## src/rtl/bcd_scan_driver.sv

```systemverilog
// Four-digit seven-segment scan controller fed from the display device register.
// The BCD word is shadowed once per frame so a display frame never shows a
// mix of old and new digits. Digit 3 shows a frame heartbeat on its decimal point.
module bcd_scan_driver #(
    parameter int SCAN_DIV  = 50000,
    parameter int BLANK_CYC = 16
) (
    input  logic        clk,
    input  logic        rst,
    input  logic [11:0] bcd_word,
    input  logic        disp_en,
    input  logic        lz_blank,
    output logic [3:0]  an,
    output logic [7:0]  seg,
    output logic        frame_tick
);

    localparam int CNT_W = $clog2(SCAN_DIV);
    localparam logic [CNT_W-1:0] CNT_LAST  = CNT_W'(SCAN_DIV - 1);
    localparam logic [CNT_W-1:0] BLANK_END = CNT_W'(BLANK_CYC);

    if (SCAN_DIV < 2) begin : g_bad_scan_div
        $error("bcd_scan_driver: SCAN_DIV must be at least 2");
    end
    if (BLANK_CYC >= SCAN_DIV) begin : g_bad_blank_cyc
        $error("bcd_scan_driver: BLANK_CYC must be below SCAN_DIV");
    end

    // Segment pattern {g,f,e,d,c,b,a}, active-low, for one hex nibble.
    function automatic logic [6:0] hex7(input logic [3:0] nib);
        logic [6:0] pat;
        case (nib)
            4'h0:    pat = 7'h40;
            4'h1:    pat = 7'h79;
            4'h2:    pat = 7'h24;
            4'h3:    pat = 7'h30;
            4'h4:    pat = 7'h19;
            4'h5:    pat = 7'h12;
            4'h6:    pat = 7'h02;
            4'h7:    pat = 7'h78;
            4'h8:    pat = 7'h00;
            4'h9:    pat = 7'h10;
            4'hA:    pat = 7'h08;
            4'hB:    pat = 7'h03;
            4'hC:    pat = 7'h46;
            4'hD:    pat = 7'h21;
            4'hE:    pat = 7'h06;
            default: pat = 7'h0E;
        endcase
        return pat;
    endfunction

    // Leading-zero suppression: digit 2 hides a zero, digit 1 hides a zero only
    // when everything above it is zero too. Digits 0 and 3 are never hidden.
    function automatic logic digit_blank(input logic [1:0]  sel,
                                         input logic [11:0] val,
                                         input logic        lz);
        logic hide;
        hide = 1'b0;
        if (lz) begin
            case (sel)
                2'd2:    hide = (val[11:8] == 4'h0);
                2'd1:    hide = (val[11:4] == 8'h00);
                default: hide = 1'b0;
            endcase
        end
        return hide;
    endfunction

    // Nibble of the shadowed word belonging to the active digit slot.
    function automatic logic [3:0] pick_nibble(input logic [1:0]  sel,
                                               input logic [11:0] val);
        logic [3:0] nib;
        case (sel)
            2'd0:    nib = val[3:0];
            2'd1:    nib = val[7:4];
            2'd2:    nib = val[11:8];
            default: nib = 4'h0;
        endcase
        return nib;
    endfunction

    logic [CNT_W-1:0] div_cnt;
    logic [1:0]       dsel;
    logic [11:0]      shadow;
    logic             hb;

    logic             cnt_last;
    logic             frame_end;
    logic             in_guard;
    logic             blank_p0;
    logic [3:0]       nib_p0;
    logic [3:0]       an_p0;
    logic [7:0]       seg_p0;

    assign cnt_last  = (div_cnt == CNT_LAST);
    assign frame_end = cnt_last && (dsel == 2'd3);
    assign in_guard  = (div_cnt < BLANK_END);
    assign blank_p0  = digit_blank(dsel, shadow, lz_blank);
    assign nib_p0    = pick_nibble(dsel, shadow);

    // Slot timer, digit select, per-frame shadow capture and heartbeat toggle.
    always_ff @(posedge clk) begin
        if (!rst) begin
            div_cnt    <= '0;
            dsel       <= 2'd0;
            shadow     <= 12'h000;
            hb         <= 1'b0;
            frame_tick <= 1'b0;
        end else begin
            frame_tick <= frame_end;
            if (cnt_last) begin
                div_cnt <= '0;
                dsel    <= dsel + 2'd1;
            end else begin
                div_cnt <= div_cnt + CNT_W'(1);
            end
            if (frame_end) begin
                shadow <= bcd_word;
                hb     <= ~hb;
            end
        end
    end

    // ---- stage 0: decode current slot into anode/segment patterns ----
    // Priority: dark/guard band, then suppressed digit, then the digit glyph.
    always_comb begin
        an_p0  = 4'hF;
        seg_p0 = 8'hFF;
        if (disp_en && !in_guard) begin
            an_p0 = ~(4'b0001 << dsel);
            if (!blank_p0) begin
                if (dsel == 2'd3) begin
                    seg_p0 = {~hb, 7'h7F};
                end else begin
                    seg_p0 = {1'b1, hex7(nib_p0)};
                end
            end
        end
    end

    // ---- stage 1: registered pin drivers ----
    // Pins follow the decode one cycle later; reset forces everything dark.
    always_ff @(posedge clk) begin
        if (!rst) begin
            an  <= 4'hF;
            seg <= 8'hFF;
        end else begin
            an  <= an_p0;
            seg <= seg_p0;
        end
    end

endmodule

```

## config.mk

```make
export PLATFORM = ihp-sg13g2
export DESIGN_NAME = bcd_scan_driver
export DESIGN_NICKNAME = d
export VERILOG_FILES = /design/src/rtl/bcd_scan_driver.sv
export SDC_FILE = /design/constraint.sdc
export NUM_CORES = 1
export LEC_CHECK = 0
export BUFFER_PORTS_ARGS = -buffer_cell sg13g2_buf_2
export CAP_MARGIN = 15
export CORE_MARGIN = 17
export CORE_UTILIZATION = 55
export CTS_CLUSTER_SIZE = 5
export DETAILED_ROUTE_END_ITERATION = 10
export PLACE_DENSITY = 0.78
export SETUP_SLACK_MARGIN = 0.02
export SLEW_MARGIN = 20
export SYNTH_ARGS = -nofsm -noshare
export SYNTH_HDL_FRONTEND = slang
export SYNTH_SLANG_ARGS = --single-unit
```

## constraint.sdc

```tcl
create_clock -name clk -period 1.8 [get_ports clk]
set_clock_uncertainty 0.2 [all_clocks]
set_input_delay 0 -clock clk [delete_from_list [all_inputs] [get_ports clk]]
set_output_delay 0 -clock clk [all_outputs]
set_load 0.01 [all_outputs]
```

## ihp-sg13g2_excerpts/config.mk

```make
# Excerpt of ihp-sg13g2/config.mk
# The design's config.mk overrides what is set with ?=.
export DONT_USE_CELLS += \
sg13g2_lgcp_1 \
sg13g2_sighold \
sg13g2_slgcp_1 \
sg13g2_dfrbp_2
export IO_PLACER_V ?= Metal2
export IO_PLACER_H ?= Metal3
export MIN_ROUTING_LAYER    ?= Metal2
export MAX_ROUTING_LAYER    ?= Metal5
```

## ihp-sg13g2_excerpts/tech.lef

```lef
# Excerpt of ihp-sg13g2/lef/sg13g2_tech.lef
LAYER Metal2
  TYPE ROUTING ;
  DIRECTION VERTICAL ;
  PITCH 0.48 ;
  WIDTH 0.20 ;
END Metal2
LAYER Metal3
  TYPE ROUTING ;
  DIRECTION HORIZONTAL ;
  PITCH 0.42 ;
  WIDTH 0.20 ;
END Metal3
LAYER Metal4
  TYPE ROUTING ;
  DIRECTION VERTICAL ;
  PITCH 0.48 ;
  WIDTH 0.20 ;
END Metal4
LAYER Metal5
  TYPE ROUTING ;
  DIRECTION HORIZONTAL ;
  PITCH 0.42 ;
  WIDTH 0.20 ;
END Metal5
# Excerpt of ihp-sg13g2/lef/sg13g2_stdcell.lef
SITE CoreSite
  CLASS CORE ;
  SIZE 0.48 BY 3.78 ;
END CoreSite
```

## ihp-sg13g2_excerpts/setRC.tcl

```tcl
# Excerpt of ihp-sg13g2/setRC.tcl
# Resistance in kohm and capacitance in pF, per um of wire. Final timing uses extracted values instead.
set_layer_rc -layer Metal2 -resistance 2.53519E-03 -capacitance 1.69121E-04
set_layer_rc -layer Metal3 -resistance 1.54329E-03 -capacitance 1.82832E-04
set_layer_rc -layer Metal4 -resistance 6.31424E-04 -capacitance 1.66454E-04
set_layer_rc -layer Metal5 -resistance 6.84051E-04 -capacitance 8.57431E-05
set_wire_rc -signal -resistance 2.07259E-03 -capacitance 1.73072E-04
set_wire_rc -clock -resistance 2.48603E-03 -capacitance 1.44812E-04
```

## ihp-sg13g2_excerpts/cells.lib

```liberty
/* Parts of the Liberty data used for synthesis and timing (excerpt, values as in the source).
   Cells: for some kinds of gate, the type with the most total area after synthesis of the first
   run. Some cells of the worst setup path after synthesis of the first run are included. Some of
   that path's arcs have their delay table, in full. Where several tables fit an arc's edges, the
   slowest sets its delay; tables that set no delay on this path are left out. Other cells,
   attributes and tables are omitted. */
/* ihp-sg13g2/lib/sg13g2_stdcell_typ_1p20V_25C.lib */
library (sg13g2_stdcell_typ_1p20V_25C) {
  delay_model : table_lookup;
  capacitive_load_unit (1,pf);
  leakage_power_unit : "1pW";
  time_unit : "1ns";
  voltage_unit : "1V";
  input_threshold_pct_fall : 50;
  input_threshold_pct_rise : 50;
  nom_temperature : 25;
  nom_voltage : 1.2;
  output_threshold_pct_fall : 50;
  output_threshold_pct_rise : 50;
  slew_lower_threshold_pct_fall : 20;
  slew_lower_threshold_pct_rise : 20;
  slew_upper_threshold_pct_fall : 80;
  slew_upper_threshold_pct_rise : 80;
  operating_conditions (sg13g2_stdcell_typ_1p20V_25C) {
    process : 1;
    temperature : 25;
    voltage : 1.2;
  }
  lu_table_template (TIMING_DELAY_7x7ds1) {
    variable_1 : input_net_transition;
    variable_2 : total_output_net_capacitance;
  }
  cell (sg13g2_and2_1) {
    area : 9.072;
    cell_leakage_power : 137.61;
    pin (X) {
      direction : "output";
      function : "(A*B)";
      max_capacitance : 0.3;
    }
    pin (A) {
      direction : "input";
      capacitance : 0.00254256;
    }
    pin (B) {
      direction : "input";
      capacitance : 0.00253612;
    }
  }
  cell (sg13g2_dfrbpq_1) {
    area : 48.9888;
    cell_leakage_power : 510.516;
    pin (Q) {
      direction : "output";
      function : "IQ";
      max_capacitance : 0.3;
    }
    pin (CLK) {
      direction : "input";
      capacitance : 0.00276968;
    }
    pin (D) {
      direction : "input";
      capacitance : 0.00141962;
    }
    pin (RESET_B) {
      direction : "input";
      capacitance : 0.00508666;
    }
    ff (IQ,IQN) {
      clear : "RESET_B'";
      clocked_on : "CLK";
      next_state : "D";
    }
  }
  cell (sg13g2_mux2_1) {
    area : 18.144;
    cell_leakage_power : 246.339;
    pin (X) {
      direction : "output";
      function : "(!S*A0)+(S*A1)";
      max_capacitance : 0.3;
      timing () {
        related_pin : "S";
        timing_sense : negative_unate;
        timing_type : combinational;
        when : "(A0 * !A1)";
        cell_fall (TIMING_DELAY_7x7ds1) {
          index_1 ("0.0186, 0.0966, 0.174, 0.3294, 0.6408, 1.263, 2.5074");
          index_2 ("0.001, 0.0234, 0.039, 0.0648, 0.108, 0.18, 0.3");
          values ( \
            "0.138607, 0.204684, 0.240811, 0.299048, 0.395457, 0.555442, 0.821987", \
            "0.171992, 0.237997, 0.274246, 0.332492, 0.428918, 0.58914, 0.855724", \
            "0.193266, 0.259153, 0.295551, 0.353757, 0.450214, 0.610351, 0.876965", \
            "0.223782, 0.289763, 0.326061, 0.384371, 0.480781, 0.640974, 0.90745", \
            "0.268417, 0.334422, 0.370815, 0.429111, 0.525507, 0.685743, 0.952196", \
            "0.330238, 0.396961, 0.433315, 0.491585, 0.588106, 0.748273, 1.01484", \
            "0.412935, 0.481315, 0.517845, 0.576458, 0.672935, 0.833431, 1.0999" \
          );
        }
      }
    }
    pin (A0) {
      direction : "input";
      capacitance : 0.00278055;
    }
    pin (A1) {
      direction : "input";
      capacitance : 0.00288461;
    }
    pin (S) {
      direction : "input";
      capacitance : 0.00505031;
    }
  }
  cell (sg13g2_nor2_1) {
    area : 7.2576;
    cell_leakage_power : 82.9235;
    pin (Y) {
      direction : "output";
      function : "!(A+B)";
      max_capacitance : 0.3;
    }
    pin (A) {
      direction : "input";
      capacitance : 0.00304068;
    }
    pin (B) {
      direction : "input";
      capacitance : 0.00291906;
    }
  }
  cell (sg13g2_or4_1) {
    area : 14.5152;
    pin (X) {
      direction : "output";
      function : "(A+B+C+D)";
      max_capacitance : 0.3;
      timing () {
        related_pin : "A";
        timing_sense : positive_unate;
        timing_type : combinational;
        cell_fall (TIMING_DELAY_7x7ds1) {
          index_1 ("0.0186, 0.0966, 0.174, 0.3294, 0.6408, 1.263, 2.5074");
          index_2 ("0.001, 0.0234, 0.039, 0.0648, 0.108, 0.18, 0.3");
          values ( \
            "0.186325, 0.273292, 0.314355, 0.376627, 0.47518, 0.635858, 0.90263", \
            "0.21251, 0.299456, 0.341238, 0.403, 0.501472, 0.662333, 0.928837", \
            "0.231399, 0.318971, 0.360401, 0.422785, 0.520952, 0.681753, 0.948369", \
            "0.259576, 0.349301, 0.391453, 0.454151, 0.552887, 0.713769, 0.980452", \
            "0.297874, 0.392412, 0.436033, 0.500334, 0.599201, 0.760749, 1.0277", \
            "0.342544, 0.448359, 0.494647, 0.560988, 0.661532, 0.823234, 1.09098", \
            "0.390952, 0.517973, 0.570618, 0.642783, 0.748923, 0.912335, 1.18113" \
          );
        }
      }
    }
    pin (A) {
      direction : "input";
      capacitance : 0.00258785;
    }
    pin (B) {
      direction : "input";
      capacitance : 0.00249715;
    }
    pin (C) {
      direction : "input";
      capacitance : 0.00246439;
    }
    pin (D) {
      direction : "input";
      capacitance : 0.00238229;
    }
  }
}
```

Word-level counts from Yosys, hierarchy flattened
Memory sizes are Yosys's and may differ from the RTL's. A register that Yosys moved wholly into a read port is not among the register bits.
Index checks and enable logic that the tools add are counted.
{ "classes": {"n_bitwise": 5, "n_eq_ne": 4, "muxes": 3, "n_addsub": 2, "n_shift": 1, "reduce_logical": 10, "magnitude_cmp": 1} }
{ "ops": {"columns": ["operator", "count"], "rows": [
  ["adder 16 x 1 -> 16 bit (second input constant)", 1],
  ["== test 16 bit (second input constant)", 1],
  ["less-than comparator 16 x 5 -> 1 bit (second input constant)", 1],
  ["case mux 4 bit (3 select lines)", 1],
  ["logical NOT 8 bit", 1],
  ["OR reduction 4 bit", 2],
  ["== test 2 bit (second input constant)", 2],
  ["logical NOT 4 bit", 1],
  ["inverter 1 bit", 4],
  ["inverter 4 bit", 1],
  ["<< shifter 1 x 2 -> 4 bit (first input constant)", 1],
  ["adder 2 x 1 -> 2 bit (second input constant)", 1],
  ["== test 2 x 1 -> 1 bit (second input constant)", 1],
  ["logical AND 1 bit", 2],
  ["logical NOT 2 bit", 1],
  ["case mux 1 bit (2 select lines)", 1],
  ["AND reduction 2 bit", 1],
  ["OR reduction 2 bit", 1],
  ["logical NOT 1 bit", 1],
  ["two-way mux 1 bit", 1]
]} }
{ "word_totals": {"ff_bits": 37, "in_bits": 16, "output_inout_bits": 13, "n_memories": 1, "mem_bits_ro": 112, "wordCells": 34} }
{ "memory_table": {"columns": ["name", "words", "word_bits", "rd", "rd_ports_with_merged_regs", "wr", "line", "rtl"], "rows": [
  ["(no name shown)", 16, 7, 1, 1, 0, "32", "case (nib)"]
]} }

Logic depth before layout (Yosys ltp)
Gate-level depths: netlist of the first run.
{ "logic_depth": {"ltp_word": 5, "depth_mapped": 8} }

Worst setup path before layout of the first run
OpenSTA, ideal clock, no wires.
{ "synth_path": {"kind": "flip-flop to flip-flop", "startpoint": "register div_cnt[10]", "endpoint": "register shadow[10]", "t_required_ns": 1.483, "path_buffers": 1, "stages_incl_launch_ff": 7, "arrival_time_ns": 1.185, "slack_ns": 0.298, "path_cell_list": "dfrbpq_1 or4_1 or2_2 nor4_2 buf_8 mux2_1 and2_1"} }
{ "synth_between": {"elab_chain_len": 2} }
{ "synth_lines": {"columns": ["item", "line", "rtl"], "rows": [
  ["from (decl)", "83", "logic [CNT_W-1:0] div_cnt;"],
  ["from (signal assigned)", "116", "div_cnt <= div_cnt + CNT_W'(1);"],
  ["== test 16 bit", "96", "assign cnt_last = (div_cnt == CNT_LAST);"],
  ["logical AND 1 bit", "97", "assign frame_end = cnt_last && (dsel == 2'd3);"],
  ["to (signal assigned)", "119", "shadow <= bcd_word;"],
  ["to (decl)", "85", "logic [11:0] shadow;"]
]} }
Every way passes these cells.
A chain may end at the register's enable or synchronous reset.

Final worst setup path of the first run
{ "layout_path": {"startpoint": "register div_cnt[10]", "endpoint": "register shadow[3]"} }
The elaborated chain is that of the path after synthesis.

Cells and area after synthesis of the first run, for the excerpt's cell types
{ "synth_cell_usage": {"columns": ["cell_type", "count", "total_area_um2"], "rows": [
  ["dfrbpq_1", 44, 2155.5],
  ["mux2_1", 20, 362.9],
  ["and2_1", 24, 217.7],
  ["nor2_1", 22, 159.7],
  ["or4_1", 3, 43.5],
  ["types not in the excerpt (25)", 107, 1142.9],
  ["all cells", 220, 4082.2]
]} }

Slew, load and delay along the worst setup path after synthesis of the first run
OpenSTA, ideal clock, no wires.
{ "synth_launch": {"kind": "flip-flop to flip-flop", "launch_clock_arrival_ns": 0.0000} }
{ "synth_arcs": {"columns": ["cell_type", "arc", "edge_in_out", "input_slew_ns", "fanout", "load_cap_pF", "arc_delay_ns"], "rows": [
  ["dfrbpq_1", "CLK to Q", "rise to fall", 0.0000, 4, 0.0136, 0.1760],
  ["or4_1", "A to X", "fall to fall", 0.0505, 2, 0.0055, 0.2144],
  ["or2_2", "A to X", "fall to fall", 0.0500, 4, 0.0142, 0.1556],
  ["nor4_2", "B to Y", "fall to rise", 0.0498, 4, 0.0240, 0.2548],
  ["buf_8", "A to X", "rise to rise", 0.2599, 10, 0.0511, 0.1590],
  ["mux2_1", "S to X", "rise to fall", 0.0484, 1, 0.0025, 0.1557],
  ["and2_1", "B to X", "fall to fall", 0.0342, 1, 0.0014, 0.0697]
]} }
{ "synth_path_end": {"arrival_time_ns": 1.1853, "t_required_ns": 1.4829, "slack_ns": 0.2976} }

==> results of run 1 <==
-- power by group through the flow --
| stage | clock network [µW] | registers [µW] | logic [µW] |
|---|---|---|---|
| 2_1_floorplan | 0 | 1300 | 19.1 |
| 3_3_place_gp | 0 | 1310 | 33.3 |
| 3_5_place_dp | 0 | 1310 | 34.5 |
| 4_1_cts | 420 | 1290 | 52.7 |
| 5_1_grt | 457 | 1290 | 61.2 |
| 6_report | 404 | 1290 | 54.4 |
-- logic make-up (layout without fill, tap and decap cells) --
group | Yosys count | in the layout | synth area share (%)
simple gates | 107 | 107 | 24.40
flops | 44 | 44 | 52.80
mux | 20 | 20 | 8.889
xor+xnor | 19 | 19 | 6.756
buf+inv | 15 | 74 | 3.689
compound gates | 14 | 14 | 3.285
other cells | 1 | 44 | 0.1778
-- area by class of cell --
class	count	share of cell area [%]
sequential	44	43.01
tie	44	6.372
inverter	4	0.4345
clock buffer	9	2.607
timing repair buffer	57	11.84
clock inverter	4	0.4345
multi-input combinational	160	35.30
-- what timing repair did --
action,4_1_cts,5_1_grt
hold buffers,14,0
resized for setup,0,0
hold endpoints to repair,31,0
-- flip-flops by register name, indices dropped and copies added, names as in the netlist --
register,count
div_cnt,16
hb,1
frame_tick,1
seg,8
shadow,12
an,4
dsel,2
-- cell usage in the layout (no fill, tap or decap), drive strengths merged, types with 9 or more instances in the layout --
master / count
dlygate4sd3: 14
tiehi: 44
nand4: 9
nand2: 13
nor2: 22
nand3: 10
dfrbpq: 44
and2: 24
xor2: 9
mux2: 20
xnor2: 10
buf: 52
-- routing by layer --
metal	vias to the layer above	share of wire, %	track usage, %
Metal5	-	0.63	0
Metal4	2	1.1	0
Metal1	951	-	-
Metal2	658	58	17.62
Metal3	12	40	9.263
-- worst min path at each step --
stage | slack, ps | cells after the start | end | startpoint
after global routing | 110 | 1 | seg[7]$_SDFF_PP1_ | hb$_SDFFE_PN0P_
final | 90 | 1 | seg[7]$_SDFF_PP1_ | hb$_SDFFE_PN0P_
after global placement | -10 | 2 | dsel[1]$_SDFFE_PN0P_ | rst
after floorplan | -30 | 0 | an[0] | an[0]$_SDFF_PN1_
after detailed placement | -10 | 2 | dsel[1]$_SDFFE_PN0P_ | rst
after CTS | 100 | 6 | seg[2]$_SDFF_PP1_ | lz_blank
-- through the flow --
step | total power, µW | instances | setup WS (ps) | hold slack, ps | cell area (µm²)
2_1_floorplan | 1324 | 263 | 297.6 | -32.66 | 4394
3_3_place_gp | 1339 | 295 | 230.7 | -11.72 | 4630
3_5_place_dp | 1340 | 295 | 206.5 | -12.26 | 4630
4_1_cts | 1761 | 322 | 190.5 | 95.53 | 5011
5_1_grt | 1806 | 322 | 113.5 | 113.4 | 5011
6_report | 1748 | 322 | 194.1 | 92.74 | 5011
==> summary.md, run 1 <==
| Metric | Value |
|---|---|
| Fmax achieved | a little over 0.6 GHz |
| Area occupied by multi-input gates | roughly 1800 µm² |
| Initial core utilization | between 50% and 60% |
| R2R depth | 6 |
| Avg Cell Area, Syn | 18.56 µm² |
| Antenna-violating nets left | 0 |
| FF-to-FF End | shadow[3]$_SDFFE_PN0P_ |
| CP cell instances | or4_1 -> or2_2 -> nor4_2 -> buf_1 -> mux2_1 -> and2_1 |
| Via/cell ratio | about 5.0 |
| Seq/Total Area, Yosys | between 50% and 60% |
| Max Slew Vio Count | 0 |
| Sum Neg Setup Slack | 0 ps |
| Tap cells | 0 |
| Synth area leader | dfrbpq_1 |
| Leak | approximately 0.15 µW |
| Total CTS buffers | 9 |
| CP Data Required Time | 1720 ps |
| CP max stage delay | 240 ps |
| Clk buf depth | 2 |
| Crit Path Class | flop to flop |
| Synth Register Bits | 44 |
| Class of the worst hold path | flop to flop |
| P_sw | between 200 and 250 µW |
| Ys flop type | dfrbpq_1 |
| Post-detail-place hpwl | approximately 4600 µm |
| # rows | 22 |
| Initial antenna violation count | 0 |
| Layout Area Growth over Synthesis | 22.76% |
| Detailed Route WL | just over 6000 µm |
| Slew headroom | 86.95% |
| Sink Count | 44 |
| Depth of the CTS H-tree | 3 |
| Metal4 wire len | around 68 µm |
| Die ar. | approximately 14000 µm² |
| Worst Path Max Fanout | 8 |
| Avg WL per Cell | 18.84 µm |
| Clk pin slew, worst setup/hold paths | around 40 ps |
| Ys Warns | 1 |
| Min Tclk post-route | around 1600 ps |
| Core Region | 7105 µm² |
| I/O pin cnt | 29 |
| Largest net degree at the start of global routing | 9 |
| Initial DRC Count | 93 |
| MaxCap Viol Count | 0 |
| Max IR drop VDD | 2.191 mV |
| Synthesized cell area | a little over 4000 µm² |
| Status | finished, final reports clean |
| Post-layout util | between 70% and 80% |
| CTS tree | done |
| Later-pin clock latency in the skew report | roughly 230 ps |
| WL Metal3 | around 2500 µm |
| Routability cong. | between 0.4 and 0.5 |
| Capture point of the worst path | shadow[3]$_SDFFE_PN0P_ |
| Max-fanout violation count | 0 |
| Synth top area cells | dfrbpq_1, mux2_1, and2_1 |
| Reg-to-Reg Start | div_cnt[10]$_SDFF_PP0_ |
| Final cycle utilization of the critical path | between 80 and 90% |
| Worst Setup SP | div_cnt[10]$_SDFF_PP0_ |
| Sequential cell area | ~2200 µm² |
| Sw Ratio | between 10% and 20% |
| Final nets | about 340 |
| Post-Synthesis Cells | 220 |
| Postcts setup bufs | 0 |
| CP delay by family, top | simple AND/OR/NAND/NOR gates |
| Crit end category | flop |
| WP data arrival | around 1500 ps |
| Drt drc | 0 |
| Cell area power density | ~350 nW/µm² |
| R2R Setup Slk | between 150 and 200 ps |
| Die Y | 120.2 µm |
| Critical Path Source Type | flop |
| Commonest cells in the netlist | dfrbpq_1, and2_1, nor2_1 |
| Total Routing Usage GR | 6.470% |
| Sequential share of power | roughly three quarters |
| Total grt overflow | 0 |
| Die extent in x | ~120 µm |
| Buf/Inv on CP | 1 |
| Synth unique cells | 30 |
| Root Buffer | buf_4 |
| I/O Buffers | 28 |
| Top-area cell type share of the netlist area | 52.80% |
| Slowest cell on crit path | buf_1 |
| Number of global-route vias before repair | 1771 |
| Combinational share of power | 3.1% |
| Final hold vios | 0 |
| Internal power | roughly 1500 µW |
| First-pass GRT wire length | a little over 10000 µm |
| Detailed Routing Iterations Pass 1 | 4 |
| Share of cells above drive strength 1 | 13.35% |
| Unrepaired setup endpoints after global routing | false |
| Clock power frac | a little under a quarter |
| Most numerous cell in the Yosys netlist | dfrbpq_1 |
| Final Setup Violations | 0 |
| Fill cells | 353 |
| Ant diodes | 0 |
| Metal2 WL | 3509 µm |
| CP Depth | 6 |
| Vias | approximately 1600 |
| Worst Tran Pin Value | about 330 ps |
No activity file was read; power rests on OpenSTA's default activity.
==> run 2, diff against run 1 <==
PLACE_DENSITY = 0.86   (was 0.78)
==> run 2 against run 1 <==
Die area did not move. Clock-buffer cell count stayed put. Hold slack improved by 4.6 ps. Register-to-register slack lost 70 ps. Wire length up 6.4%. Core utilization is 0.13 points higher. Setup slack worse by 66 ps. Clock power decreased by 2%. Final cell count down 0.31%.
==> summary.md, run 2 (synthesis results as in run 1) <==
| Metric | Value |
|---|---|
| Share of cells above drive strength 1 | 13.71% (+0.35 points) |
| Vias | 1731 (+6.7%) |
| Post_cts resized | 0 (unchanged) |
| Unrepaired setup endpoints after global routing | false |
| CP Data Required Time | 1710 ps (about the same) |
| Slew headroom | 86.20% (-0.75 points) |
| Core Region | 7105 µm² (unchanged) |
| Sw Ratio | 13.58% (-0.29 points) |
| I/O Buffers | 28 (unchanged) |
| Initial DRC Count | 76 (-18%) |
| P_sw | 236.6 µW (-2.4%) |
| Total grt overflow | 0 (unchanged) |
| Class of the worst hold path | flop to flop |
| Clock power frac | 22.8% (-0.3 points) |
| Routability cong. | 0.4884 (-1.4%) |
| Avg WL per Cell | 20.12 µm (+6.8%) |
| Cell area power density | 347.0 nW/µm² (-0.53%) |
| Crit Path Class | flop to flop |
| Detailed Route WL | 6459 µm (+6.4%) |
| Internal power | 1505 µW (about the same) |
| Largest registers | div_cnt x16, shadow x12, seg x8 |
| Status | finished, final reports clean |
| Max IR drop VDD | 2.514 mV (+15%) |
| MaxCap Viol Count | 0 (unchanged) |
| Ant diodes | 0 (unchanged) |
| Max reg flops | 16 (unchanged) |
| Fmax achieved | 0.5982 GHz (-3.9%) |
| WP data arrival | 1590 ps (+60 ps) |
| Number of global-route vias before repair | 1740 (-1.8%) |
| Clk pin slew, worst setup/hold paths | 50 ps (about the same) |
| First-pass GRT wire length | 10710 µm (+3.5%) |
| # rows | 22 (unchanged) |
| Antenna-violating nets left | 0 (unchanged) |
| CTS tree | done |
| Depth of the CTS H-tree | 3 (unchanged) |
| Sequential share of power | 74.1% (+0.3 points) |
| Worst Tran Pin Value | 346.0 ps (+18.89 ps) |
| Final Setup Violations | 0 (unchanged) |
| Die ar. | 14440 µm² (unchanged) |
| Root Buffer | buf_4 |
| Max Slew Vio Count | 0 (unchanged) |
| Min Tclk post-route | 1672 ps (+65.75 ps) |
| Later-pin clock latency in the skew report | 230 ps (about the same) |
| Total Routing Usage GR | 6.729% (+0.26 points) |
| Crit end category | flop |
| Detailed Routing Iterations Pass 1 | 4 (unchanged) |
| Clk buf depth | 2 (unchanged) |
| Max-fanout violation count | 0 (unchanged) |
| Critical Path Source Type | flop |
| Biggest register | div_cnt |
| Combinational share of power | 3.1% (about the same) |
| Drt drc | 0 (unchanged) |
| Sum Neg Setup Slack | 0 ps (unchanged) |
| Post-placement cell area | 4639 µm² (+0.20%) |
| Worst Path Max Fanout | 8 (unchanged) |
| Total CTS buffers | 9 (unchanged) |
| Final cycle utilization of the critical path | 92.87% (+3.7 points) |
| Via/cell ratio | 5.393 (+7.0%) |
| Final hold vios | 0 (unchanged) |
| Initial core utilization | 57.46% (unchanged) |
| Die Y | 120.2 µm (unchanged) |
| Leak | 0.1605 µW (+4.5%) |
| Post-detail-place hpwl | 4747 µm (+4.0%) |
| I/O pin cnt | 29 (unchanged) |
| Post-Layout Inst Area | 5020 µm² (+0.18%) |
| Initial antenna violation count | 0 (unchanged) |
| Tap cells | 0 (unchanged) |
| Largest net degree at the start of global routing | 9 (unchanged) |
| Most frequent cells in the layout | dfrbpq_1, tiehi, buf_2, and2_1, nor2_1 |
| Final nets | 335 (-0.30%) |
| Sink Count | 44 (unchanged) |
| Layout Area Growth over Synthesis | 22.98% |
| Die extent in x | 120.2 µm (unchanged) |
-- run 2: changes by cell type in the layout (fill, tap and decap cells not counted) --
| cell | previous run | this run |
|---|---|---|
| buf_8 | 0 | 1 |
| buf_1 | 14 | 12 |
-- run 2: cell type report --
class	instances	area, µm²
tie	44	319.3
clock buffer	9	130.6
multi-input combinational	160	1769
inverter	4	21.77
sequential	44	2156
timing repair buffer	56	602.4
clock inverter	4	21.77
fill	313	2085
-- run 2: through the flow --
| stage | power [µW] | setup slack (ps) | utilization, % | std cells | hold WS, ps |
|---|---|---|---|---|---|
| after global routing | 1793 | 43.43 | 70.66 | 321 | 117.6 |
| after detailed placement | 1340 | 159.0 | 65.30 | 294 | 9.318 |
| after floorplan | 1324 | 297.6 | - | 263 | -32.66 |
| after CTS | 1751 | 141.3 | 70.66 | 321 | 94.17 |
| final | 1742 | 128.3 | 70.66 | 321 | 97.36 |
| after global placement | 1338 | 203.3 | 65.30 | 294 | 3.315 |
-- run 2: final timing paths --
kind | startpoint | to | slack (ps) | cells past startpoint
max | div_cnt[10]$_SDFF_PP0_ | shadow[8]$_SDFFE_PN0P_ | 130 | 6
min reg2reg | hb$_SDFFE_PN0P_ | seg[7]$_SDFF_PP1_ | 100 | 1
min | hb$_SDFFE_PN0P_ | seg[7]$_SDFF_PP1_ | 100 | 1
max reg2reg | div_cnt[10]$_SDFF_PP0_ | shadow[8]$_SDFFE_PN0P_ | 130 | 6
-- run 2: power groups by stage --
stage          sequential [µW]  combinational [µW]  clock (µW)
2_1_floorplan             1300                19.1           0
3_3_place_gp              1310                32.9           0
3_5_place_dp              1310                34.0           0
4_1_cts                   1290                52.3         409
5_1_grt                   1290                60.9         443
6_report                  1290                54.8         397
-- run 2: what timing repair did --
action,in CTS,in global routing
setup buffers,0,0
hold buffers,14,0
hold endpoints to repair,35,0
-- run 2: critical path: stages, from the launching register on --
cell	delay [ps]
dfrbpq_1	210
or4_1	230
or2_2	170
nor4_2	320
buf_8	180
mux2_1	170
and2_1	90
-- run 2: layer usage --
metal   track usage [%]  wire length, µm  up-vias
Metal3            9.642             2605       28
Metal2            18.31             3704      759
Metal1                -                -      944
Metal5                0                0        -
Metal4                0              149        0
